<file path="config.mk">
export PLATFORM = ihp-sg13g2
export DESIGN_NAME = uart_rx
export DESIGN_NICKNAME = d
export VERILOG_FILES = /design/src/rtl/uart_pkg.sv /design/src/rtl/uart_rx_sync.sv /design/src/rtl/uart_rx.sv
export SDC_FILE = /design/constraint.sdc
export NUM_CORES = 1
export LEC_CHECK = 0
export BUFFER_PORTS_ARGS = -buffer_cell sg13g2_buf_2
export CAP_MARGIN = 10
export CORE_MARGIN = 17
export CORE_UTILIZATION = 60
export CTS_CLUSTER_SIZE = 4
export DETAILED_ROUTE_END_ITERATION = 7
export PLACE_DENSITY = 0.83
export SLEW_MARGIN = 20
export SYNTH_ARGS = -nofsm -noshare
export SYNTH_HDL_FRONTEND = slang
export SYNTH_SLANG_ARGS = --single-unit
</file>
<file path="constraint.sdc">
create_clock -name clk -period 2.7 [get_ports clk]
set_input_delay 0.135 -clock clk [delete_from_list [all_inputs] [get_ports clk]]
set_output_delay 0.135 -clock clk [all_outputs]
set_load 0.02 [all_outputs]
</file>
<file path="src/rtl/uart_pkg.sv">
// uart_pkg: shared UART receiver state type and oversampling constants
package uart_pkg;
  typedef enum logic [1:0] {IDLE, START, DATA, STOP} rx_state_t;
  localparam int OVERSAMPLE = 16;
  localparam logic [3:0] SAMPLE_LO = 4'd7;
  localparam logic [3:0] SAMPLE_MID = 4'd8;
  localparam logic [3:0] SAMPLE_HI = 4'd9;
  localparam logic [3:0] BIT_END = 4'd15;
endpackage

</file>
<file path="src/rtl/uart_rx_sync.sv">
// uart_rx_sync: flop-chain synchroniser for the asynchronous rx line, idles high
module uart_rx_sync #(
  parameter int SYNC_STAGES = 2
) (
  input  logic clk,
  input  logic rst,
  input  logic d,
  output logic q
);
  logic [SYNC_STAGES-1:0] ff;
  // shift the raw line through the chain; reset to the idle level so no false start
  always_ff @(posedge clk)
    ff <= rst ? '1 : {ff[SYNC_STAGES-2:0], d};
  assign q = ff[SYNC_STAGES-1];
endmodule

</file>
<file path="src/rtl/uart_rx.sv">
// uart_rx: 16x-oversampled 8N1 receiver with majority vote and valid/ready holding register
module uart_rx
  import uart_pkg::*;
#(
  parameter int DATA_BITS = 8,
  parameter int SYNC_STAGES = 2
) (
  input  logic       clk,
  input  logic       rst,
  input  logic       tick_16x,
  input  logic       rx,
  output logic [7:0] rx_data,
  output logic       rx_valid,
  input  logic       rx_ready,
  output logic       rx_busy,
  output logic       frame_err,
  output logic       overrun_err
);
  rx_state_t state, state_n;
  logic [3:0] tick_cnt, cnt_n;
  logic [2:0] bit_idx, idx_n;
  logic [7:0] shreg, sh_n, data_n;
  logic [1:0] votes, vote_n, vsum;
  logic valid_n, ferr_n, oerr_n, rx_s, maj, win, last;
  uart_rx_sync #(.SYNC_STAGES(SYNC_STAGES)) u_sync (
    .clk(clk),
    .rst(rst),
    .d(rx),
    .q(rx_s)
  );
  assign vsum = votes + {1'b0, rx_s};
  assign maj = vsum[1];
  assign win = tick_cnt >= SAMPLE_LO && tick_cnt <= SAMPLE_HI;
  assign last = bit_idx == 3'(DATA_BITS - 1);
  assign rx_busy = state != IDLE;
  // next-state, vote/shift datapath and holding-register update
  always_comb begin
    state_n = state;
    cnt_n = tick_cnt;
    idx_n = bit_idx;
    sh_n = shreg;
    vote_n = votes;
    data_n = rx_data;
    valid_n = rx_valid & ~rx_ready;
    ferr_n = 1'b0;
    oerr_n = 1'b0;
    if (tick_16x) begin
      cnt_n = tick_cnt + 4'd1;
      vote_n = win ? vsum : votes;
      unique case (state)
        IDLE: begin
          vote_n = '0;
          cnt_n = rx_s ? 4'd0 : 4'd1;
          state_n = rx_s ? IDLE : START;
        end
        START: begin
          if (tick_cnt == SAMPLE_HI && maj) begin
            state_n = IDLE;
            cnt_n = '0;
          end else if (tick_cnt == BIT_END) begin
            state_n = DATA;
            idx_n = '0;
            vote_n = '0;
          end
        end
        DATA: begin
          if (tick_cnt == SAMPLE_HI) sh_n = {maj, shreg[7:1]};
          if (tick_cnt == BIT_END) begin
            vote_n = '0;
            idx_n = bit_idx + 3'd1;
            state_n = last ? STOP : DATA;
          end
        end
        STOP: begin
          if (tick_cnt == SAMPLE_HI) begin
            state_n = IDLE;
            cnt_n = '0;
            if (!maj) ferr_n = 1'b1;
            else if (!rx_valid || rx_ready) begin
              data_n = shreg >> (8 - DATA_BITS);
              valid_n = 1'b1;
            end else oerr_n = 1'b1;
          end
        end
        default: state_n = IDLE;
      endcase
    end
  end
  // state and output registers; reset aborts any frame in flight
  always_ff @(posedge clk)
    if (rst) begin
      state <= IDLE;
      tick_cnt <= '0;
      bit_idx <= '0;
      shreg <= '0;
      votes <= '0;
      rx_data <= '0;
      rx_valid <= 1'b0;
      frame_err <= 1'b0;
      overrun_err <= 1'b0;
    end else begin
      state <= state_n;
      tick_cnt <= cnt_n;
      bit_idx <= idx_n;
      shreg <= sh_n;
      votes <= vote_n;
      rx_data <= data_n;
      rx_valid <= valid_n;
      frame_err <= ferr_n;
      overrun_err <= oerr_n;
    end
endmodule

</file>
# After elaboration in Yosys (flattened, before gate mapping)
# Index checks and enable logic that the tools add are counted.
[totals]
ff_bits = 32
inputBits = 5
out_inout_bits = 12
word_cells = 71
[classes]
addsub = 3
n_lt_le_gt_ge = 2
eq_ne = 11
muxes = 26
bitwise = 6
reduce_logical = 13
[ops]
columns = ["op", "count"]
rows = [
  ["2-bit 2-to-1 mux", 7],
  ["4-bit case mux with 3 select lines", 1],
  ["1-bit 2-to-1 mux", 10],
  ["5-bit AND reduction", 2],
  ["3-bit 2-to-1 mux", 3],
  ["4-bit == test, second input constant", 2],
  ["4-bit 2-to-1 mux", 2],
  ["2-bit != test, second input constant", 4],
  ["2-bit case mux with 4 select lines", 1],
  ["2-bit case mux with 3 select lines", 1],
  ["3-bit case mux with 2 select lines", 1],
  ["1-bit inverter", 5],
  ["5-bit OR reduction", 1],
  ["4-bit by 1-bit adder with 4-bit output, second input constant", 1],
  ["2-bit == test, second input constant", 2],
  ["4-bit by 3-bit greater-or-equal comparator with 1-bit output, second input constant", 1],
  ["4-bit less-or-equal comparator, second input constant", 1],
  ["4-bit AND reduction", 1],
  ["2-bit nonzero test", 2],
  ["4-bit OR reduction", 1],
  ["3-bit by 1-bit adder with 3-bit output, second input constant", 1],
  ["3-bit == test, second input constant", 1],
  ["3-bit != test, second input constant", 1],
  ["3-bit AND reduction", 1],
  ["other kinds (7)", 8],
]

# Longest topological paths before layout
[depth]
ltp_word = 7
mapped_depth = 6

# Hierarchy
# From an unflattened synthesis, not the netlist that was laid out.
[hier_totals]
hier_cells = 181
area_unflattened_um2 = 2993.6
[by_module_without_submodules]
columns = ["mod", "n_inst", "cells_each", "area_each_um2", "seq_area_each_um2"]
rows = [
  ["uart_rx", 1, 176, 2870.2, 1469.7],
  ["uart_rx_sync", 1, 5, 123.4, 98.0],
]

# Worst setup path after synthesis
# No wires, ideal clock.
[synth_timing]
path_kind = "flip-flop to flip-flop"
start = "register state[0]"
end = "register rx_data[0]"
setup_ps = 122
t_arrival_ps = 881
required_time_ps = 2578
setup_slack_ps = 1697
path_stages_with_launch = 6
path_buffers = 1
cell_sequence = "dfrbpq_1 -> and3_1 -> and4_1 -> and3_1 -> buf_8 -> mux2_1"
[synth_via]
elab_chain_cells = 2
[synth_rtl]
columns = ["element", "line_no", "source"]
rows = [
  ["start, declared", "uart_rx.sv:19", "rx_state_t state, state_n;"],
  ["start signal, assigned", "uart_rx.sv:102", "state <= state_n;"],
  ["2-bit == test", "uart_rx.sv:50", "unique case (state)"],
  ["5-bit AND reduction (no line)", "--", ""],
  ["end signal, assigned", "uart_rx.sv:107", "rx_data <= data_n;"],
  ["end, declared", "uart_rx.sv:12", "output logic [7:0] rx_data,"],
]
# No other way between the ends.
# A chain may end at the register's enable or synchronous reset.

# Worst setup path after layout
[layout_timing]
start = "register state[0]"
end = "register rx_data[4]"
# The elaborated chain is that of the path after synthesis.

==> metrics <==
Root Driver=buf_4; post-synthesis cell area=3100 sq um; CP most frequent cell=and3_1; Synthesis Warnings=1; GRT overflow=0; ANT nets after route=0; DRT Pass-1 Iters=4; Setup TNS=0 ns; post-route insts no fill=234; post-route setup slack=1.50 ns; Die X=106 um; starting density of the core=63.7%; Avg Inst Size Synth=17.7 sq um; DR vias=1341; final-report setup violation count=0; Final Util=73.3%; Simple-Gate Fraction of Synth Area=24.0%; VDD IR max=2.16 mV; critical-path cell list=and3_1 -> and4_1 -> and3_1 -> mux2_1; crit-path leading delay family=simple AND/OR/NAND/NOR gates; I/O pins=17; final instance area=3570 sq um; Worst-Skew Late Latency=0.21 ns; biggest area consumer among synthesized cells=dfrbpq_1; slew margin rel.=90.9%; gr usage total=6.50%; P per Cell Area=253 nW/um^2; Min Clock Period, post-route=1.20 ns; startpoint types=flip-flop; instance count on the critical path=4; post-synthesis register bit count=32; xor/xnor share of the synthesized area=1.41%; largest family of logic cells by synthesized area=simple AND/OR/NAND/NOR gates; Max Cap Viol=0; WHS Path Cells=2; I/O Buffers=16; clock skew=0.00650 ns; H-tree levels=3; Final Net Count=241; fin. max-slew vios=0; Detailed Route Iter0 Violations=65; Vias per Instance=5.73; status=finished clean; cts hold-fix bufs=0; Post-DP Area=3430 sq um; Area Overhead vs Synth=15.0%; Detailed Route WL=4.69 mm; Post-Place Setup Slack=1.52 ns; full die area=11200 sq um; worst hold slack=0.0762 ns; clock buffer depth=2; max-fanout violation count=0; worst reg2reg path depth=4; critical path peak fanout=8; Min-Delay Path Class=input port to flip-flop; ANT cells=0; Worst EP required=2.79 ns; CTS tree=built; CTS sink count=32; Cells after Synth=175; fraction of layout instances using a drive strength above 1=12.0%; period utilization=44.3%; number of global-route vias before repair=1357; WL/cell=20.0 um; WP data arrival=1.29 ns; initial antenna violation count=0; mux share of post-synthesis cell area=9.95%; Post CTS Setup Buffer Count=0; commonest non-fill, non-tap cells in the layout=dfrbpq_1, tiehi, nor2b_1; cts bufs inserted=9; area share of the largest cell type after synthesis=50.6%; main area contributors after synthesis=dfrbpq_1, mux2_1, nor2b_1; CP Class=flip-flop to flip-flop; sequential-to-total area share from yosys stat=50.6%; first-pass GRT wire length=7.88 mm; Core Box Area=4870 sq um; DR DRC count=0; slowest library cell on the worst path=and3_1; Slew @ Worst Pin=0.228 ns; post-placement cell count=225; Detailed Place HPWL=3.57 mm; CP max stage delay=0.27 ns; Bufs and invs on worst path=0; RePlAce Congestion=0.469; RSZ-0062 raised after global routing=no; Die Ht=106 um; synth unique cells=30; total power=0.902 mW; largest net degree at the start of global routing=9; P_leak=100 nW; Setup crit end kind=flip-flop; Hold Violations, Final=0; Row Count=18; clock-pin slew on the worst setup and hold paths=0.04 ns; post-CTS sizing=0; fmax=0.836 GHz; # Taps=0; compound-cell area share of the yosys netlist=8.84%
-- flip-flops by register name, summed over array words and instances (netlist names) --
name / count
bit_idx: 3
frame_err: 1
overrun_err: 1
rx_data: 8
rx_valid: 1
shreg: 8
state: 2
tick_cnt: 4
u_sync.ff: 2
votes: 2
-- worst paths after layout --
kind / end / start / slack [ns]
worst min-delay path: bit_idx[1]$_SDFFE_PP0P_ / rst / 0.08
worst min register to register: u_sync.ff[1]$_SDFF_PP1_ / u_sync.ff[0]$_SDFF_PP1_ / 0.28
worst max-delay path: rx_data[4]$_SDFFE_PP0P_ / state[0]$_SDFFE_PP0P_ / 1.50
worst max register to register: rx_data[4]$_SDFFE_PP0P_ / state[0]$_SDFFE_PP0P_ / 1.50
-- routing by layer --
layer	global-route usage, %	up-vias	routed length, um
Metal1	-	715	-
Metal2	16.8	585	2460
Metal3	9.87	41	2040
Metal4	0.218	0	188
Metal5	0	-	0
-- cell usage after synthesis (all sizes together) --
cell / number
nand3: 6
nand4: 3
nor2: 9
nand2b: 6
buf: 9
mux2: 17
or3: 2
and2: 9
tiehi: 1
and4: 2
nor2b: 20
nand2: 8
a22oi: 3
nor3: 4
or2: 4
xor2: 2
a21oi: 9
and3: 3
a221oi: 2
or4: 1
o21ai: 13
inv: 6
a21o: 1
dfrbpq: 32
xnor2: 1
nand3b: 2
-- area by class of cell --
| cell class | count | area, sq um |
|---|---|---|
| tie cells | 32 | 232 |
| clock buffers | 9 | 131 |
| flip-flops and latches | 32 | 1570 |
| fillers | 209 | 1300 |
| repair buffers | 28 | 232 |
| multi-input cells | 127 | 1370 |
| inverters | 6 | 32.7 |
-- worst register-to-register path, stage by stage (launching register included) --
cell and delay (ns):
dfrbpq_1 0.26, and3_1 0.16, and4_1 0.18, and3_1 0.27, mux2_1 0.21
-- cell families (layout without fill, tap and decap cells) --
kind of cell,after synthesis,after routing
AOI/OAI and AO/OA,28,28
xor gates and xnor gates,3,3
buffers and inverters,15,43
DFF,32,32
muxes,17,17
other,1,32
and+or+nand+nor,79,79
-- where the power goes --
group          switching, mW  internal, mW  total (mW)
registers            0.00256         0.642       0.645
logic                 0.0211        0.0100      0.0312
clock network          0.105         0.122       0.226
(Power assumes the default switching activity.)
